The PDK used here is IHP SG13G2 with a modified .lib file: the timing, capacitance and power values were changed, while the .lef, .gds and wire RC files are unchanged. All results below are for the modified .lib, and differ from what the original PDK gives.

File: src/rtl/bin_io_pkg.sv
// Shared types and constants for the switch binary input path.
// Provides the nibble width/type and the default debounce length.
package bin_io_pkg;

   localparam int NIBBLE_W = 4;

   typedef logic [NIBBLE_W-1:0] nibble_t;

   localparam int DEBOUNCE_DEFAULT = 100000;

endpackage

File: src/rtl/switch_debouncer.sv
// One-bit switch debouncer: two-flop synchronizer, stability counter,
// debounced level flop and a combinational change strobe.
// Ports: clk, rst (sync, active-high), sw_i (raw async level),
//        stable_o (debounced level), change_o (high on the edge stable_o flips).
module switch_debouncer
   import bin_io_pkg::*;
#(
   parameter int unsigned DEBOUNCE_CYCLES = DEBOUNCE_DEFAULT
) (
   input  logic clk,
   input  logic rst,
   input  logic sw_i,
   output logic stable_o,
   output logic change_o
);

   localparam int CNT_W = $clog2(DEBOUNCE_CYCLES + 1);
   localparam logic [CNT_W-1:0] CNT_LAST = CNT_W'(DEBOUNCE_CYCLES - 1);

   logic             sync1_q, sync1_d;
   logic             sync2_q, sync2_d;
   logic [CNT_W-1:0] cnt_q, cnt_d;
   logic             stable_q, stable_d;

   always_comb begin
      sync1_d  = sw_i;
      sync2_d  = sync1_q;
      cnt_d    = cnt_q;
      stable_d = stable_q;
      change_o = 1'b0;
      if (sync2_q == stable_q) begin
         // level back at the accepted value: drop any partial count
         cnt_d = '0;
      end else if (cnt_q == CNT_LAST) begin
         stable_d = sync2_q;
         cnt_d    = '0;
         change_o = 1'b1;
      end else begin
         cnt_d = cnt_q + 1'b1;
      end
   end

   always_ff @(posedge clk) begin
      if (rst) begin
         sync1_q  <= 1'b0;
         sync2_q  <= 1'b0;
         cnt_q    <= '0;
         stable_q <= 1'b0;
      end else begin
         sync1_q  <= sync1_d;
         sync2_q  <= sync2_d;
         cnt_q    <= cnt_d;
         stable_q <= stable_d;
      end
   end

   assign stable_o = stable_q;

endmodule

File: src/rtl/switch_bin_reader.sv
// Reads four bouncing switches as a debounced 4-bit binary number.
// Ports: clk, rst (sync, active-high), sw[3:0] (raw switches),
//        binNum[3:0] (debounced value), newValue (1-cycle change pulse).
module switch_bin_reader
   import bin_io_pkg::*;
#(
   parameter int unsigned DEBOUNCE_CYCLES = DEBOUNCE_DEFAULT
) (
   input  logic                clk,
   input  logic                rst,
   input  logic [NIBBLE_W-1:0] sw,
   output nibble_t             binNum,
   output logic                newValue
);

   nibble_t stable_w;
   nibble_t change_w;
   logic    newValue_q, newValue_d;

   for (genvar i = 0; i < NIBBLE_W; i++) begin : g_bit
      switch_debouncer #(
         .DEBOUNCE_CYCLES(DEBOUNCE_CYCLES)
      ) u_deb (
         .clk      (clk),
         .rst      (rst),
         .sw_i     (sw[i]),
         .stable_o (stable_w[i]),
         .change_o (change_w[i])
      );
   end

   // bits flipping on the same edge merge into a single pulse
   always_comb begin
      newValue_d = |change_w;
   end

   always_ff @(posedge clk) begin
      if (rst) begin
         newValue_q <= 1'b0;
      end else begin
         newValue_q <= newValue_d;
      end
   end

   assign binNum   = stable_w;
   assign newValue = newValue_q;

endmodule

File: config.mk
export PLATFORM = ihp-sg13g2
export DESIGN_NAME = switch_bin_reader
export DESIGN_NICKNAME = d
export VERILOG_FILES = /design/src/rtl/bin_io_pkg.sv /design/src/rtl/switch_debouncer.sv /design/src/rtl/switch_bin_reader.sv
export SDC_FILE = /design/constraint.sdc
export NUM_CORES = 1
export LEC_CHECK = 0
export ABC_AREA = 1
export BUFFER_PORTS_ARGS = -buffer_cell sg13g2_buf_2
export CAP_MARGIN = 20
export CELL_PAD_IN_SITES_DETAIL_PLACEMENT = 0
export CELL_PAD_IN_SITES_GLOBAL_PLACEMENT = 1
export CORE_MARGIN = 30
export CORE_UTILIZATION = 53
export DETAILED_ROUTE_END_ITERATION = 10
export GPL_TIMING_DRIVEN = 0
export LIB_FILES = /design/modified/sg13g2_stdcell_typ_1p20V_25C.lib
export PLACE_DENSITY = 0.95
export SETUP_SLACK_MARGIN = 0.02
export SLEW_MARGIN = 40
export SYNTH_ARGS = -nofsm -noshare
export SYNTH_HDL_FRONTEND = slang
export SYNTH_SLANG_ARGS = --single-unit
File: constraint.sdc
create_clock -name clk -period 2.6 [get_ports clk]
set_input_delay 0.26 -clock clk [delete_from_list [all_inputs] [get_ports clk]]
set_output_delay 0.26 -clock clk [all_outputs]
set_load 0.01 [all_outputs]
File: ihp-sg13g2_excerpts/config.mk
# Excerpt of ihp-sg13g2/config.mk
# A value set with ?= is a default, which the design's own settings replace.
export DONT_USE_CELLS += \
sg13g2_lgcp_1 \
sg13g2_sighold \
sg13g2_slgcp_1 \
sg13g2_dfrbp_2
export CORE_MARGIN ?= 17.5
export PLACE_DENSITY ?= 0.65
export MIN_ROUTING_LAYER    ?= Metal2
export MAX_ROUTING_LAYER    ?= Metal5
File: ihp-sg13g2_excerpts/tech.lef
# Excerpt of ihp-sg13g2/lef/sg13g2_tech.lef
LAYER Metal2
  TYPE ROUTING ;
  DIRECTION VERTICAL ;
  PITCH 0.48 ;
  WIDTH 0.20 ;
END Metal2
LAYER Metal3
  TYPE ROUTING ;
  DIRECTION HORIZONTAL ;
  PITCH 0.42 ;
  WIDTH 0.20 ;
END Metal3
LAYER Metal4
  TYPE ROUTING ;
  DIRECTION VERTICAL ;
  PITCH 0.48 ;
  WIDTH 0.20 ;
END Metal4
LAYER Metal5
  TYPE ROUTING ;
  DIRECTION HORIZONTAL ;
  PITCH 0.42 ;
  WIDTH 0.20 ;
END Metal5
# Excerpt of ihp-sg13g2/lef/sg13g2_stdcell.lef
SITE CoreSite
  CLASS CORE ;
  SIZE 0.48 BY 3.78 ;
END CoreSite
File: ihp-sg13g2_excerpts/setRC.tcl
# Excerpt of ihp-sg13g2/setRC.tcl
# kohm/um and pF/um, for estimates until the routed wires are extracted.
set_layer_rc -layer Metal2 -resistance 2.53519E-03 -capacitance 1.69121E-04
set_layer_rc -layer Metal3 -resistance 1.54329E-03 -capacitance 1.82832E-04
set_layer_rc -layer Metal4 -resistance 6.31424E-04 -capacitance 1.66454E-04
set_layer_rc -layer Metal5 -resistance 6.84051E-04 -capacitance 8.57431E-05
set_wire_rc -signal -resistance 2.07259E-03 -capacitance 1.73072E-04
set_wire_rc -clock -resistance 2.48603E-03 -capacitance 1.44812E-04
File: ihp-sg13g2_excerpts/modified/cells.lib
/* modified .lib: these are not the original PDK's values */
/* Excerpt of the modified library that the flow read. It holds, for a selection of cell families,
   the type with the most instances after synthesis (run 1). It also covers part of the worst setup
   path after layout (run 1). Some of that path's arcs have their delay table, with only the index
   points near the path's slews and loads. Further tables are examples, with their first few index
   points only. Everything else is left out. */
/* /design/modified/sg13g2_stdcell_typ_1p20V_25C.lib (modified) */
library (sg13g2_stdcell_typ_1p20V_25C) {
  delay_model : table_lookup;
  capacitive_load_unit (1,pf);
  leakage_power_unit : "1pW";
  time_unit : "1ns";
  voltage_unit : "1V";
  nom_voltage : 1.2;
  power_lut_template (POWER_7x7ds1) {
    variable_1 : input_transition_time;
    variable_2 : total_output_net_capacitance;
  }
  lu_table_template (TIMING_DELAY_7x7ds1) {
    variable_1 : input_net_transition;
    variable_2 : total_output_net_capacitance;
  }
  power_lut_template (passive_POWER_7x1ds1) {
    variable_1 : input_transition_time;
  }
  cell (sg13g2_a22oi_1) {
    area : 10.8486;
    cell_leakage_power : 324.944;
    pin (Y) {
      direction : "output";
      function : "!((A1*A2)+(B1*B2))";
      timing () {
        related_pin : "A1";
        timing_sense : negative_unate;
        timing_type : combinational;
        cell_rise (TIMING_DELAY_7x7ds1) {
          index_1 ("0.0186, 0.0966, 0.174");
          index_2 ("0.001, 0.0234");
          values ( \
            "0.0881427, 0.302446", \
            "0.133706, 0.356735", \
            "0.1608, 0.401924" \
          );
        }
      }
    }
    pin (A1) {
      direction : "input";
      capacitance : 0.00288636;
      rise_capacitance : 0.00286493;
      fall_capacitance : 0.00290778;
    }
    pin (A2) {
      direction : "input";
      capacitance : 0.00287899;
      rise_capacitance : 0.00292677;
      fall_capacitance : 0.00283123;
    }
    pin (B1) {
      direction : "input";
      capacitance : 0.00282522;
      rise_capacitance : 0.0029528;
      fall_capacitance : 0.00269765;
    }
    pin (B2) {
      direction : "input";
      capacitance : 0.00280431;
      rise_capacitance : 0.00286327;
      fall_capacitance : 0.00274536;
    }
  }
  cell (sg13g2_buf_1) {
    area : 7.2576;
    cell_leakage_power : 239.388;
    pin (X) {
      direction : "output";
      function : "A";
      timing () {
        related_pin : "A";
        timing_sense : positive_unate;
        timing_type : combinational;
        cell_rise (TIMING_DELAY_7x7ds1) {
          index_1 ("0.0186, 0.0966, 0.174");
          index_2 ("0.001, 0.0234, 0.039");
          values ( \
            "0.054671, 0.126847, 0.17478", \
            "0.0912717, 0.164151, 0.212163", \
            "0.114167, 0.187857, 0.235777" \
          );
        }
      }
    }
    pin (A) {
      direction : "input";
      capacitance : 0.00271607;
      rise_capacitance : 0.00275128;
      fall_capacitance : 0.00268086;
    }
  }
  cell (sg13g2_dfrbpq_1) {
    area : 48.9888;
    cell_leakage_power : 816.826;
    pin (Q) {
      direction : "output";
      function : "IQ";
      timing () {
        related_pin : "CLK";
        timing_sense : non_unate;
        timing_type : rising_edge;
        cell_rise (TIMING_DELAY_7x7ds1) {
          index_1 ("0.0186, 0.0966, 0.174");
          index_2 ("0.001, 0.0234");
          values ( \
            "0.143807, 0.203832", \
            "0.178372, 0.238926", \
            "0.201988, 0.26243" \
          );
        }
      }
    }
    pin (CLK) {
      direction : "input";
      capacitance : 0.00307434;
      rise_capacitance : 0.00329598;
      fall_capacitance : 0.00281577;
      internal_power () {
        rise_power (passive_POWER_7x1ds1) {
          index_1 ("0.0186, 0.0966, 0.174");
          values ( \
            "0.00806416, 0.00778216, 0.00780144" \
          );
        }
      }
    }
    pin (D) {
      direction : "input";
      capacitance : 0.00157578;
      rise_capacitance : 0.00156458;
      fall_capacitance : 0.00158699;
    }
    pin (RESET_B) {
      direction : "input";
      capacitance : 0.00564619;
      rise_capacitance : 0.00565721;
      fall_capacitance : 0.005637;
    }
    ff (IQ,IQN) {
      clear : "RESET_B'";
      clocked_on : "CLK";
      next_state : "D";
    }
  }
  cell (sg13g2_inv_1) {
    area : 5.4432;
    cell_leakage_power : 134.827;
    pin (Y) {
      direction : "output";
      function : "!(A)";
      timing () {
        related_pin : "A";
        timing_sense : negative_unate;
        timing_type : combinational;
        cell_rise (TIMING_DELAY_7x7ds1) {
          index_1 ("0.0186, 0.0966");
          index_2 ("0.001, 0.0234, 0.039");
          values ( \
            "0.0213873, 0.0882928, 0.133262", \
            "0.0414267, 0.132474, 0.179236" \
          );
        }
      }
      internal_power () {
        related_pin : "A";
        rise_power (POWER_7x7ds1) {
          index_1 ("0.0186, 0.0966");
          index_2 ("0.001, 0.0234");
          values ( \
            "0.00159429, 0.00205016", \
            "0.00159382, 0.00179639" \
          );
        }
      }
    }
    pin (A) {
      direction : "input";
      capacitance : 0.00309685;
      rise_capacitance : 0.00315274;
      fall_capacitance : 0.00304097;
    }
  }
  cell (sg13g2_nand2_2) {
    area : 10.8864;
    cell_leakage_power : 327.614;
    pin (Y) {
      direction : "output";
      function : "!(A*B)";
      timing () {
        related_pin : "A";
        timing_sense : negative_unate;
        timing_type : combinational;
        cell_fall (TIMING_DELAY_7x7ds1) {
          index_1 ("0.0186, 0.0966, 0.174, 0.3294");
          index_2 ("0.001, 0.0468");
          values ( \
            "0.0469127, 0.217143", \
            "0.0822425, 0.287106", \
            "0.102176, 0.347875", \
            "0.129007, 0.443485" \
          );
        }
      }
    }
    pin (A) {
      direction : "input";
      capacitance : 0.00603895;
      rise_capacitance : 0.00613896;
      fall_capacitance : 0.00593895;
    }
    pin (B) {
      direction : "input";
      capacitance : 0.00617018;
      rise_capacitance : 0.00642849;
      fall_capacitance : 0.00591187;
    }
  }
  cell (sg13g2_nor2_1) {
    area : 7.2576;
    cell_leakage_power : 109.459;
    pin (Y) {
      direction : "output";
      function : "!(A+B)";
      timing () {
        related_pin : "B";
        timing_sense : negative_unate;
        timing_type : combinational;
        cell_fall (TIMING_DELAY_7x7ds1) {
          index_1 ("0.0186, 0.0966, 0.174");
          index_2 ("0.001, 0.0234");
          values ( \
            "0.0239132, 0.0803773", \
            "0.0470842, 0.130561", \
            "0.0594525, 0.168031" \
          );
        }
      }
      internal_power () {
        related_pin : "B";
        rise_power (POWER_7x7ds1) {
          index_1 ("0.0186, 0.0966, 0.174");
          index_2 ("0.001, 0.0234");
          values ( \
            "0.00242614, 0.00287993", \
            "0.00233554, 0.00260482", \
            "0.0025029, 0.0025808" \
          );
        }
      }
    }
    pin (A) {
      direction : "input";
      capacitance : 0.00346638;
      rise_capacitance : 0.00343389;
      fall_capacitance : 0.00349887;
    }
    pin (B) {
      direction : "input";
      capacitance : 0.00332773;
      rise_capacitance : 0.00341176;
      fall_capacitance : 0.00324369;
    }
  }
  cell (sg13g2_nor2_2) {
    area : 10.8864;
    pin (Y) {
      direction : "output";
      function : "!(A+B)";
      timing () {
        related_pin : "B";
        timing_sense : negative_unate;
        timing_type : combinational;
        cell_rise (TIMING_DELAY_7x7ds1) {
          index_1 ("0.0186, 0.0966, 0.174");
          index_2 ("0.001, 0.0234");
          values ( \
            "0.0338564, 0.108256", \
            "0.0562275, 0.145234", \
            "0.0677391, 0.176158" \
          );
        }
      }
    }
    pin (A) {
      direction : "input";
      capacitance : 0.00661578;
      rise_capacitance : 0.00656366;
      fall_capacitance : 0.00666791;
    }
    pin (B) {
      direction : "input";
      capacitance : 0.00638892;
      rise_capacitance : 0.00655628;
      fall_capacitance : 0.00622156;
    }
  }
  cell (sg13g2_nor3_1) {
    area : 9.072;
    pin (Y) {
      direction : "output";
      function : "!(A+B+C)";
      timing () {
        related_pin : "C";
        timing_sense : negative_unate;
        timing_type : combinational;
        cell_rise (TIMING_DELAY_7x7ds1) {
          index_1 ("0.0186, 0.0966, 0.174");
          index_2 ("0.001, 0.0234");
          values ( \
            "0.0599173, 0.278934", \
            "0.0871215, 0.310999", \
            "0.105073, 0.344055" \
          );
        }
      }
    }
    pin (A) {
      direction : "input";
      capacitance : 0.00343252;
      rise_capacitance : 0.00338595;
      fall_capacitance : 0.00347907;
    }
    pin (B) {
      direction : "input";
      capacitance : 0.00344538;
      rise_capacitance : 0.00343442;
      fall_capacitance : 0.00345634;
    }
    pin (C) {
      direction : "input";
      capacitance : 0.00330459;
      rise_capacitance : 0.00339285;
      fall_capacitance : 0.00321633;
    }
  }
  cell (sg13g2_tiehi) {
    area : 7.2576;
    cell_leakage_power : 123.1;
    pin (L_HI) {
      direction : "output";
      function : "1";
    }
  }
  cell (sg13g2_xor2_1) {
    area : 14.5152;
    cell_leakage_power : 293.859;
    pin (X) {
      direction : "output";
      function : "(A^B)";
      timing () {
        related_pin : "A";
        timing_sense : non_unate;
        timing_type : combinational;
        cell_rise (TIMING_DELAY_7x7ds1) {
          index_1 ("0.0186, 0.0966, 0.174");
          index_2 ("0.001, 0.0234");
          values ( \
            "0.0857403, 0.278374", \
            "0.127516, 0.3267", \
            "0.153081, 0.36738" \
          );
        }
      }
    }
    pin (A) {
      direction : "input";
      capacitance : 0.00666451;
      rise_capacitance : 0.00674383;
      fall_capacitance : 0.00658518;
    }
    pin (B) {
      direction : "input";
      capacitance : 0.00595731;
      rise_capacitance : 0.00605145;
      fall_capacitance : 0.00586316;
    }
  }
}
Results with the modified .lib:
**After elaboration in Yosys (flattened, before gate mapping)**

Cells that the tools add are included.

- $add $sub $neg: 4
- Equal/unequal tests: 8
- Mux-type cells: 8
- Bitwise operators: 4
- Reduce and logical (&&, ||, !) cells: 9

Operator list:

| kind | count |
|---|---|
| adder 17 x 1 -> 17 bit, second input constant | 4 |
| == test 17 bit, second input constant | 4 |
| OR reduction 3 bit | 4 |
| 2-to-1 mux 1 bit | 8 |
| AND reduction 2 bit | 4 |
| == test 1 bit | 4 |
| NOT 1 bit | 4 |
| OR reduction 4 bit | 1 |

- Flip-flop bits (word level): 81
- Input bits: 6
- Output and inout bits: 5
- Logic and storage cells: 50

**Logic depth before layout (Yosys ltp)**

Gate-level depths: netlist (run 1).

- Depth after elaboration: 4
- Depth in mapped cells: 10
- Gate-level depth less buffers: 10

**Hierarchy**

A second synthesis (run 1) with hierarchy kept.

- Cell total of the unflattened synthesis: 453
- Area total of the unflattened synthesis: 7,199.5 µm²

By module, submodules not included:

| module | times used | cells an instance | area an instance (µm²) | seq. area each (µm²) |
|---|---|---|---|---|
| switch_debouncer | 4 | 111 | 1,770.9 | 979.8 |
| switch_bin_reader | 1 | 9 | 116.1 | 49.0 |

**Least setup slack after synthesis (run 1)**

No wires, ideal clock.

- Path type: register to register
- Start: register g_bit[3].u_deb.cnt_q[0]
- End: register g_bit[3].u_deb.cnt_q[16]
- Arrival time: 1,590 ps
- Data required time: 2,478 ps
- Setup slack: 888 ps
- Cell stages (with the launch flop): 11
- Path buffers: 0
- Cell sequence: dfrbpq_1 > nand2_2 > nor4_2 > inv_1 > nor4_2 > nand2_2 > nor4_1 > nand2_1 > nor4_2 > nor2b_1 > nor3_1

- Longest elaborated chain between the ends: 2
- Elaborated cells between the ends (all ways): 3

Ends and longest elaborated chain:

| element | RTL line | text |
|---|---|---|
| start, declared | switch_debouncer.sv:22 | `logic [CNT_W-1:0] cnt_q, cnt_d;` |
| start signal, assigned | switch_debouncer.sv:52 | `cnt_q <= cnt_d;` |
| branches (longest 2 deep; another with adder 17 x 1 -> 17 bit) | -- |  |

Parallel ways; which one is timed is not known.
A chain may end at the register's enable or synchronous reset.

**Final worst setup path (run 1)**

- Start: register g_bit[1].u_deb.cnt_q[0]
- End: register g_bit[1].u_deb.cnt_q[15]

- Longest elaborated chain between the ends: 2
- Elaborated cells between the ends (all ways): 3

Ends and longest elaborated chain:

| element | RTL line |
|---|---|
| start, declared | switch_debouncer.sv:22 |
| start signal, assigned | switch_debouncer.sv:52 |
| branches (longest 2 deep; another with adder 17 x 1 -> 17 bit) | -- |

Parallel ways; which one is timed is not known.

**Cells and area after synthesis (run 1), for the excerpt's cell types**

Cells by type:

| cell | count | area (µm²) |
|---|---|---|
| inv_1 | 92 | 500.8 |
| nor2_1 | 87 | 631.4 |
| dfrbpq_1 | 81 | 3,968.1 |
| nor3_1 | 79 | 716.7 |
| nand2_2 | 17 | 185.1 |
| buf_1 | 10 | 72.6 |
| xor2_1 | 4 | 58.1 |
| nor2_2 | 4 | 43.5 |
| a22oi_1 | 2 | 21.7 |
| tiehi | 1 | 7.3 |
| types not in the excerpt (7) | 64 | 836.4 |
| total | 441 | 7,041.6 |

**Slew, load and delay along the final worst setup path (run 1)**

Extracted parasitics: loads include the wires, and delays are computed at the effective capacitance, not at the whole load.

- Path type: register to register
- Clock arrival at the launching flip-flop: 0.3998 ns

Arcs:

| cell | arc | edge in and out | input wire delay (ns) | slew at the input (ns) | load (pF) | cell delay (ns) |
|---|---|---|---|---|---|---|
| dfrbpq_1 | CLK -> Q | rise -> rise | 0.0000 | 0.0406 | 0.0157 | 0.1930 |
| nand2_2 | A -> Y | rise -> fall | 0.0002 | 0.0663 | 0.0217 | 0.1548 |
| nor4_2 | D -> Y | fall -> rise | 0.0003 | 0.1356 | 0.0219 | 0.2452 |
| nand2_2 | A -> Y | rise -> fall | 0.0002 | 0.2626 | 0.0155 | 0.2074 |
| nor4_2 | D -> Y | fall -> rise | 0.0001 | 0.1570 | 0.0180 | 0.2255 |
| nand2_2 | A -> Y | rise -> fall | 0.0003 | 0.2330 | 0.0191 | 0.2197 |
| nor4_2 | D -> Y | fall -> rise | 0.0003 | 0.1694 | 0.0158 | 0.2142 |
| nand2_2 | A -> Y | rise -> fall | 0.0001 | 0.2165 | 0.0165 | 0.1991 |
| nor2_2 | B -> Y | fall -> rise | 0.0003 | 0.1513 | 0.0088 | 0.1003 |
| nor2_1 | B -> Y | rise -> fall | 0.0001 | 0.0802 | 0.0037 | 0.0516 |
| nor3_1 | C -> Y | fall -> rise | 0.0000 | 0.0339 | 0.0032 | 0.0869 |

- Arrival time: 2.2992 ns
- Data required time: 2.8772 ns
- Setup slack: 0.5779 ns

Results with the modified .lib:
==> results of run 1 <==
-- cell type report --
type | count | area (sq um)
fill | 677 | 4676
sequential | 81 | 3968
multi-input combinational | 257 | 2493
tie | 81 | 587.9
clock buffer | 32 | 528.0
inverter | 92 | 500.8
timing repair buffer | 18 | 183.3
buffer | 10 | 72.58
-- what timing repair did --
action,CTS,global route
hold buffers,1,3
hold endpoints to repair,1,3
gates resized for setup,0,0
-- layer usage --
| metal | vias up | part of all wire | wire length [microns] |
|---|---|---|---|
| Metal1 | 1641 | - | - |
| Metal2 | 1195 | 0.55 | 4846 |
| Metal3 | 23 | 0.44 | 3888 |
| Metal4 | 0 | 0.011 | 97 |
| Metal5 | - | 0 | 0 |
-- sequential cells by signal, indices dropped and copies added, names as in the netlist --
name / cells
newValue: 1
g_bit.u_deb.cnt_q: 68
g_bit.u_deb.sync1_q: 4
g_bit.u_deb.sync2_q: 4
g_bit.u_deb.stable_o: 4
-- synth_stat cells (2+ instances only) --
cell type	count	area (sq um)
nor3_1	79	716.7
dfrbpq_1	81	3968
inv_1	92	500.8
xor2_1	4	58.06
buf_1	10	72.58
a22oi_1	2	21.70
nand2_2	17	185.1
nand2_1	7	50.80
nor4_1	13	141.5
nor2_2	4	43.55
nor2b_1	15	136.1
nor4_2	18	391.9
nor2_1	87	631.4
nand4_1	9	97.98
-- cells by family (layout without fill, tap and decap cells) --
kind of cell              count (synthesis)  in the layout
AOI/OAI and AO/OA                         3              3
and+or+nand+nor                         250            250
other                                     1             81
DFF                                      81             81
buffers and inverters                   102            152
xor gates and xnor gates                  4              4
-- where the power goes --
| part | internal, W | total [W] | switching, W |
|---|---|---|---|
| Clock | 0.000439 | 0.000801 | 0.000361 |
| Combinational | 0.00000963 | 0.0000353 | 0.0000256 |
| Sequential | 0.00123 | 0.00123 | 0.00000238 |
| Total | 0.00168 | 0.00207 | 0.000389 |
-- worst paths after layout --
check	from	end	slack (ns)	cells after the start
worst min register to register	g_bit[2].u_deb.sync1_q	g_bit[2].u_deb.sync2_q	0.25	1
worst min-delay path	rst	g_bit[2].u_deb.stable_o	0.15	2
worst max register to register	g_bit[1].u_deb.cnt_q[0]	g_bit[1].u_deb.cnt_q[15]	0.58	10
worst max-delay path	g_bit[1].u_deb.cnt_q[0]	g_bit[1].u_deb.cnt_q[15]	0.58	10
-- worst max-delay path, delay by kind of cell (launching register included) --
kind	cells	cell delay, ns
DFF	1	0.19
and+or+nand+nor	10	1.71
-- metrics by stage --
step           instances  setup WS (ns)
2_1_floorplan        521         0.8882
3_3_place_gp         530         0.6403
3_5_place_dp         535         0.6016
4_1_cts              568         0.5851
5_1_grt              571         0.2873
6_report             571         0.5779
==> metrics.md, run 1 <==
| Metric | Value |
|---|---|
| Num CTS Buffers | `17` |
| Final Power | `0.002071 W` |
| Crit start category | `register` |
| Worst setup path class | `register to register` |
| Die area | `30720 sq um` |
| Violations in the final reports | `fanout limit` |
| Xor and xnor fraction of the mapped netlist area | `0.008245` |
| GR Util Metal4 | `0` |
| Tap cells | `0` |
| DRT iter0 DRCs | `123` |
| Root Buffer | `buf_4` |
| Design area | `8334 sq um` |
| PwrDens | `248.5 nW/um^2` |
| Drc violations | `0` |
| # nets final | `564` |
| Compound-Gate Fraction of Synth Area | `0.004370` |
| GRT Total Usage | `0.04254` |
| Synth Cell Area | `7042 sq um` |
| Hold slack | `0.1527 ns` |
| Routing usage on Metal2 | `0.1044` |
| H-tree Lvls | `4` |
| RSZ-0062 raised after global routing | `no` |
| Row cnt | `30` |
| Initial Util | `0.5413` |
| Mux contribution to synthesized area | `0` |
| First-pass GRT wire length | `15620 microns` |
| Hold WC Path Type | `input pin to register` |
| Crit-path max FO | `4` |
| Diodes inserted | `0` |
| Longest Clk Path Bufs | `2` |
| Leak Pwr | `643.5 nW` |
| 1st-pass router iterations | `4` |
| Max IR drop VDD | `2590 uV` |
| PortBufs | `9` |
| I/O pin cnt | `11` |
| Metal3 usage | `0.06950` |
| P&R area growth vs syn | `18.35%` |
| Cell variety after synth | `17` |
| Clk_skew | `0.003265 ns` |
| Endpoint class of the critical path | `register` |
| Cell breakdown of the critical path | `nand2_2 -> nor4_2 -> nand2_2 -> nor4_2 -> nand2_2 -> nor4_2 -> nand2_2 -> nor2_2 -> nor2_1 -> nor3_1` |
| Via density | `5.007` |
| Top_reg_cell synth | `dfrbpq_1` |
| Worst-Skew Late Latency | `0.40 ns` |
| Synth Instances | `441` |
| Share of cells above drive strength 1 | `0.1401` |
| Most common cell after layout, fill and taps aside | `inv_1` |
| Detailed placement HPWL | `6705 microns` |
| Post-place instance area | `7740 sq um` |
| Initial antenna violation count | `0` |
| CP peak stage delay | `0.25 ns` |
| Clock Pin Slew Worst Setup and Hold Paths | `0.04 ns` |
| Total Wirelength | `8831 microns` |
| Clock Sink Count | `81` |
| Routed WL per cell | `15.47 microns` |
| CP required | `2.88 ns` |
| Min cycle time layout | `2.022 ns` |
| GP Congestion | `0.4742` |
| Critical-path top delay cell | `nor4_2` |
| Worst path arrival time | `2.30 ns` |
| Most Crowded Layer GR | `Metal2` |
| Number of synthesized register bits | `81` |
| Slew margin rel. | `0.8278` |
| Vias post-DR | `2859` |
| Die height | `175.3 microns` |
| Max Freq | `494.5 MHz` |
| Crit share post-route | `0.7777` |
| Grt total ovfl | `0` |
| Final Max Slew Viols | `0` |
| Largest family of logic cells by synthesized area | `simple AND/OR/NAND/NOR gates` |
| Core area | `13010 sq um` |
| Post-synthesis sequential area ratio | `0.5635` |
| Status | `finished with violations` |
| CP dominant cell by count | `nand2_2` |
| Simple-Gate Fraction of Synth Area | `0.3414` |
| Yosys warning count | `1` |
| Setup tns final | `0 ns` |
| Max-fanout violation count | `1` |
| Mean Syn Cell Area | `15.97 sq um` |
| Antenna viol nets, final | `0` |
| Max cap viols | `0` |
| CTS tree | `built` |
| Die X | `175.3 microns` |
| Post-CTS setup buffers | `0` |
| Actual slew at the worst max-slew pin | `0.4319 ns` |
| # setup viols final | `0` |
| Vias in the first global route | `2903` |
| Post-Route Utilization | `0.6406` |
| Largest net degree at the start of global routing | `17` |
| Final hold violations | `0` |
| Most frequent cells in the layout | `inv_1 (92), nor2_1 (87), dfrbpq_1 (81), tiehi (81), nor3_1 (79)` |
No activity file was read; power rests on OpenSTA's default activity.
==> inputs of run 2 (changes only) <==
--- a/config.mk
+++ b/config.mk
@@ -11,11 +11,11 @@
 export CELL_PAD_IN_SITES_DETAIL_PLACEMENT = 0
 export CELL_PAD_IN_SITES_GLOBAL_PLACEMENT = 1
 export CORE_MARGIN = 30
-export CORE_UTILIZATION = 53
+export CORE_UTILIZATION = 44
 export DETAILED_ROUTE_END_ITERATION = 10
 export GPL_TIMING_DRIVEN = 0
 export LIB_FILES = /design/modified/sg13g2_stdcell_typ_1p20V_25C.lib
-export PLACE_DENSITY = 0.95
+export PLACE_DENSITY = 0.88
 export SETUP_SLACK_MARGIN = 0.02
 export SLEW_MARGIN = 40
 export SYNTH_ARGS = -nofsm -noshare
==> constraint.sdc (replaced) <==
create_clock -name clk -period 1.66 [get_ports clk]
set_input_delay 0.166 -clock clk [delete_from_list [all_inputs] [get_ports clk]]
set_output_delay 0.166 -clock clk [all_outputs]
set_load 0.01 [all_outputs]
Results with the modified .lib:
==> metrics.md, run 2 (synthesized netlist as in run 1, its figures left out) <==
| Metric | Value |
|---|---|
| Max-fanout violation count | `1 (unchanged)` |
| Design area | `9792 sq um (+18%)` |
| Clock Sink Count | `81 (unchanged)` |
| Core area | `15750 sq um (+21%)` |
| Worst Setup Slack, final | `-0.2446 ns (-0.8225 ns)` |
| Final hold violations | `0 (unchanged)` |
| Worst setup path class | `register to register` |
| Most common cell after layout, fill and taps aside | `buf_1` |
| Drc violations | `0 (unchanged)` |
| Worst path arrival time | `2.19 ns (-0.11 ns)` |
| Root Buffer | `buf_4` |
| Largest net degree at the start of global routing | `17 (unchanged)` |
| Post-place instance area | `7760 sq um (+0.26%)` |
| Longest Clk Path Bufs | `2 (unchanged)` |
| Grt total ovfl | `0 (unchanged)` |
| # nets final | `697 (+24%)` |
| Min cycle time layout | `1.905 ns (-0.1175 ns)` |
| Hold WC Path Type | `input pin to register` |
| Detailed placement HPWL | `6964 microns (+3.9%)` |
| Final Max Slew Viols | `0 (unchanged)` |
| PwrDens | `334.0 nW/um^2 (+34%)` |
| Actual slew at the worst max-slew pin | `0.2848 ns (-0.1471 ns)` |
| Die X | `186.5 microns (+6.4%)` |
| I/O pin cnt | `11 (unchanged)` |
| Max Freq | `525.1 MHz (+6.2%)` |
| DRT iter0 DRCs | `155 (+26%)` |
| Max FFs per register | `68 (unchanged)` |
| Slew margin rel. | `0.8864 (+0.05868)` |
| Routed WL per cell | `17.58 microns (+14%)` |
| Violations in the final reports | `fanout limit, setup timing` |
| Max IR drop VDD | `4175 uV (+61%)` |
| PortBufs | `9 (unchanged)` |
| Clk_skew | `0.003504 ns (+0.0002387 ns)` |
| Num CTS Buffers | `17 (unchanged)` |
| RSZ-0062 raised after global routing | `yes` |
| 1st-pass router iterations | `4 (unchanged)` |
| Tap cells | `0 (unchanged)` |
| Hold slack | `0.04867 ns (-0.1040 ns)` |
| Crit share post-route | `1.147 (+0.3696)` |
| First-pass GRT wire length | `19520 microns (+25%)` |
| Leak Pwr | `857.9 nW (+33%)` |
| Via density | `4.939 (-1.4%)` |
| Vias post-DR | `3477 (+22%)` |
| Die area | `34780 sq um (+13%)` |
| Crit start category | `register` |
| Post-Route Utilization | `0.6218 (-0.01874)` |
| GP Congestion | `0.4725 (-0.36%)` |
| Die height | `186.5 microns (+6.4%)` |
| Most frequent cells in the layout | `buf_1 (125), tiehi (81), nor2_1 (76), inv_1 (73), dfrbpq_1 (65)` |
| Crit-path max FO | `4 (unchanged)` |
| GRT Total Usage | `0.04845 (+0.005906)` |
| Antenna viol nets, final | `0 (unchanged)` |
| Share of cells above drive strength 1 | `0.2599 (+0.1198)` |
| H-tree Lvls | `4 (unchanged)` |
| Worst-Skew Late Latency | `0.41 ns (about the same)` |
| # setup viols final | `16 (+16)` |
| Largest Register | `g_bit.u_deb.cnt_q` |
| Row cnt | `33 (+10%)` |
| CP required | `1.94 ns (-0.94 ns)` |
| Diodes inserted | `0 (unchanged)` |
| CTS tree | `built` |
| Endpoint class of the critical path | `register` |
| Clock Pin Slew Worst Setup and Hold Paths | `0.04 ns (about the same)` |
| Total Wirelength | `12370 microns (+40%)` |
| Vias in the first global route | `3398 (+17%)` |
| Status | `finished with violations` |
| P&R area growth vs syn | `39.06%` |
| Initial Util | `0.4472 (-0.09411)` |
| Initial antenna violation count | `0 (unchanged)` |
| Max cap viols | `0 (unchanged)` |
## run 2: changes by cell type in the layout (fill, tap and decap cells not counted), moves of 11 or more
cell,change
nor2_2,+11
nor2_1,-11
buf_2,+18
nor3_1,-17
buf_1,+110
dfrbpq_2,+16
inv_2,+15
dfrbpq_1,-16
inv_1,-19
nor3_2,+17
## run 2: repair_timing
item / CTS / global route
endpoints found under the setup margin: 54 / 65
endpoints found under the hold margin: 4 / 0
setup buffers: 140 / 53
gates resized for setup: 54 / 55
hold buffers: 4 / 0
pin swaps: 48 / 60
## run 2: per-layer routing
| metal | GRT usage | wire length, microns | up-vias | share of wire |
|---|---|---|---|---|
| Metal2 | 0.1384 | 7485 | 1485 | 0.60 |
| Metal4 | 0 | 402 | 2 | 0.032 |
| Metal3 | 0.06394 | 4477 | 72 | 0.36 |
| Metal1 | - | - | 1918 | - |
| Metal5 | 0 | 7 | - | 0.00057 |
## run 2: cell type report
cell class              count  area, sq um
fillers                   792         5955
tie cells                  81        587.9
plain buffers              10        92.53
inverters                  92        549.8
multi-input cells         257         2791
repair buffers            151         1246
flip-flops and latches     81         3997
clock buffers              32        528.0
## run 2: worst max-delay path, stage by stage (launching register included)
cell	delay [ns]
dfrbpq_2	0.19
nand2_2	0.13
nor4_2	0.20
buf_2	0.15
nand2_2	0.12
nor4_2	0.19
nand2_2	0.16
nor4_2	0.16
nand2_2	0.21
nor2_2	0.12
nor2_1	0.05
nor3_1	0.10
## run 2: final timing paths
check / from / to / slack, ns / depth (start not counted)
max: g_bit[2].u_deb.cnt_q[1] / g_bit[2].u_deb.cnt_q[15] / -0.24 / 11
min: rst / g_bit[1].u_deb.stable_o / 0.05 / 2
max reg2reg: g_bit[2].u_deb.cnt_q[1] / g_bit[2].u_deb.cnt_q[15] / -0.24 / 11
min reg2reg: g_bit[3].u_deb.sync1_q / g_bit[3].u_deb.sync2_q / 0.25 / 1
## run 2: per-stage QoR
step / worst slack (ns) / power (W) / TNS [ns] / instances
2_1_floorplan: -0.03927 / 0.001998 / -0.2917 / 521
3_3_place_gp: -0.2773 / 0.002005 / -8.487 / 530
3_5_place_dp: -0.3116 / 0.002008 / -11.92 / 535
4_1_cts: -0.2350 / 0.003292 / -3.725 / 688
5_1_grt: -0.4326 / 0.003380 / -5.000 / 704
6_report: -0.2446 / 0.003271 / -2.175 / 704
## run 2: power breakdown
| part | switching [W] | total (W) | internal (W) |
|---|---|---|---|
| clock network | 0.000581 | 0.00127 | 0.000689 |
| registers | 0.00000364 | 0.00194 | 0.00193 |
| logic | 0.0000445 | 0.0000650 | 0.0000204 |
| total | 0.000629 | 0.00327 | 0.00264 |
==> inputs of run 3 (changes only) <==
--- a/config.mk
+++ b/config.mk
@@ -12,10 +12,12 @@
 export CELL_PAD_IN_SITES_GLOBAL_PLACEMENT = 1
 export CORE_MARGIN = 30
 export CORE_UTILIZATION = 44
+export CTS_BUF_LIST = sg13g2_buf_16
 export DETAILED_ROUTE_END_ITERATION = 10
 export GPL_TIMING_DRIVEN = 0
 export LIB_FILES = /design/modified/sg13g2_stdcell_typ_1p20V_25C.lib
 export PLACE_DENSITY = 0.88
+export RECOVER_POWER = 100
 export SETUP_SLACK_MARGIN = 0.02
 export SLEW_MARGIN = 40
 export SYNTH_ARGS = -nofsm -noshare
Results with the modified .lib:
==> metrics.md, run 3 (synthesized netlist as in run 1, its figures left out) <==
| Metric | Value |
|---|---|
| Status | `finished with violations` |
| Violations in the final reports | `fanout limit, setup timing` |
| # setup viols final | `18 (+2)` |
| Max IR drop VDD | `12670 uV (+200%)` |
| Final Power | `0.003881 W (+19%)` |
| P&R area growth vs syn | `43.91%` |
| Via density | `4.991 (+1.1%)` |
| GRT Total Usage | `0.05158 (+0.003135)` |
| Total Wirelength | `12710 microns (+2.7%)` |
| CP required | `1.81 ns (-0.13 ns)` |
| Worst setup path class | `register to register` |
| H-tree Lvls | `4 (unchanged)` |
| Hold buffers post-CTS | `0 (-4)` |
| Longest Clk Path Bufs | `2 (unchanged)` |
| Detailed placement HPWL | `6964 microns (unchanged)` |
| Crit start category | `register` |
| Setup WS pre-CTS | `-0.3116 ns (unchanged)` |
| Clock Pin Slew Worst Setup and Hold Paths | `0.03 ns (about the same)` |
| Critical-path top delay cell | `nor4_2` |
| Max-fanout violation count | `1 (unchanged)` |
| Final hold violations | `0 (unchanged)` |
| I/O pin cnt | `11 (unchanged)` |
| Max FFs per register | `68 (unchanged)` |
| Most common cell after layout, fill and taps aside | `buf_1` |
| CTS tree | `built` |
| Worst path arrival time | `2.03 ns (-0.16 ns)` |
| Row cnt | `33 (unchanged)` |
| CP peak stage delay | `0.20 ns (about the same)` |
| Diodes inserted | `0 (unchanged)` |
| Die area | `34780 sq um (unchanged)` |
| Die height | `186.5 microns (unchanged)` |
| Final Max Slew Viols | `0 (unchanged)` |
| Worst-Skew Late Latency | `0.26 ns (-0.15 ns)` |
| Most frequent cells in the layout | `buf_1 (125), inv_1 (88), tiehi (81), nor2_1 (71), dfrbpq_1 (67)` |
| Initial antenna violation count | `0 (unchanged)` |
| 1st-pass router iterations | `4 (unchanged)` |
| Die X | `186.5 microns (unchanged)` |
| Largest net degree at the start of global routing | `17 (unchanged)` |
| Max Freq | `530.0 MHz (+0.94%)` |
| Drc violations | `0 (unchanged)` |
| Num CTS Buffers | `17 (unchanged)` |
| PwrDens | `383.0 nW/um^2 (+15%)` |
| Clock Sink Count | `81 (unchanged)` |
| Largest Register | `g_bit.u_deb.cnt_q` |
| CP dominant cell by count | `buf_1` |
| DRT iter0 DRCs | `150 (-3.2%)` |
| Routed WL per cell | `18.10 microns (+3.0%)` |
| Leak Pwr | `839.5 nW (-2.1%)` |
| Hold WC Path Type | `input pin to register` |
| Clk_skew | `0.01202 ns (+0.008521 ns)` |
| Antenna viol nets, final | `0 (unchanged)` |
| Vias in the first global route | `3532 (+3.9%)` |
| PortBufs | `9 (unchanged)` |
| Max cap viols | `0 (unchanged)` |
| Endpoint class of the critical path | `register` |
| # nets final | `695 (-0.29%)` |
| Worst Setup Slack, final | `-0.2268 ns (+0.01780 ns)` |
| Grt total ovfl | `0 (unchanged)` |
| First-pass GRT wire length | `20620 microns (+5.6%)` |
| Cell breakdown of the critical path | `inv_2 -> nor4_2 -> buf_1 -> buf_1 -> buf_1 -> buf_1 -> buf_1 -> buf_1 -> buf_1 -> buf_2 -> buf_1 -> buf_1 -> buf_1 -> buf_1 -> buf_1 -> buf_1 -> buf_1 -> nor2_1 -> nor3_2` |
| Actual slew at the worst max-slew pin | `0.3416 ns (+0.05685 ns)` |
| Root Buffer | `buf_16` |
| Share of cells above drive strength 1 | `0.2507 (-0.009231)` |
| Initial Util | `0.4472 (unchanged)` |
| Core area | `15750 sq um (unchanged)` |
| GP Congestion | `0.4725 (unchanged)` |
| Slew margin rel. | `0.8638 (-0.02267)` |
| Tap cells | `0 (unchanged)` |
| RSZ-0062 raised after global routing | `yes` |
| Largest delay share family, worst path | `buffers and inverters` |
| WP buf/inv | `16 (+15)` |
| Min cycle time layout | `1.887 ns (-0.01780 ns)` |
| Crit-path max FO | `3 (-1)` |
| Post-Route Utilization | `0.6435 (+0.02166)` |
| Crit share post-route | `1.137 (-0.01072)` |
| Vias post-DR | `3504 (+0.78%)` |
-- run 3: cell types whose count changed in the layout (fill, tap and decap cells not counted), sizes merged --
cell / previous run / this run
buf: 189 / 176
inv: 92 / 107
dlygate4sd3: 4 / 0
-- run 3: worst paths after layout --
kind / slack, ns / startpoint / endpoint / cells past startpoint
worst max-delay path: -0.23 / g_bit[2].u_deb.cnt_q[3] / g_bit[2].u_deb.cnt_q[5] / 19
worst min-delay path: 0.07 / sw[0] / g_bit[0].u_deb.sync1_q / 2
worst max register to register: -0.23 / g_bit[2].u_deb.cnt_q[3] / g_bit[2].u_deb.cnt_q[5] / 19
worst min register to register: 0.24 / g_bit[3].u_deb.sync1_q / g_bit[3].u_deb.sync2_q / 1
-- run 3: through the flow --
step | hold WS [ns] | TNS (ns) | cells | area, sq um
after floorplan | 0.2360 | -0.2917 | 521 | 7642
after global placement | 0.2409 | -8.487 | 530 | 7724
after detailed placement | 0.2414 | -11.92 | 535 | 7760
after CTS | 0.04442 | -4.341 | 702 | 9814
after global routing | 0.04108 | -5.728 | 702 | 10130
final | 0.06745 | -2.578 | 702 | 10130
-- run 3: timing repair --
action | 4_1_cts | 5_1_grt
pin swaps | 56 | 62
gates cloned | 0 | 0
resized for setup | 50 | 74
setup endpoints to repair | 54 | 67
setup buffers | 157 | 40
-- run 3: final cells by class --
| class | instances | area, sq um |
|---|---|---|
| Fill cell | 758 | 5614 |
| Sequential cell | 81 | 3993 |
| Multi-Input combinational cell | 257 | 2830 |
| Timing Repair Buffer | 149 | 1210 |
| Clock buffer | 17 | 771.1 |
| Tie cell | 81 | 587.9 |
| Inverter | 92 | 549.8 |
| Buffer | 10 | 108.9 |
| Clock inverter | 15 | 81.65 |
-- run 3: per-layer routing --
layer   vias up  part of all wire  GRT usage  wire length, microns
Metal4        0             0.037  0.0001296                   466
Metal2     1514              0.61     0.1452                  7701
Metal5        -                 0          0                     0
Metal1     1915                 -          -                     -
Metal3       75              0.36    0.06960                  4540
-- run 3: worst register-to-register path: cells and delay by family (launching register included) --
| kind | cells | stage delay [ns] |
|---|---|---|
| and+or+nand+nor | 3 | 0.32 |
| buffers and inverters | 16 | 1.26 |
| DFF | 1 | 0.18 |
-- run 3: where the power goes --
part | internal [W] | switching [W]
logic | 0.0000166 | 0.0000438
registers | 0.00194 | 0.00000379
clock network | 0.00115 | 0.000726
total | 0.00311 | 0.000773
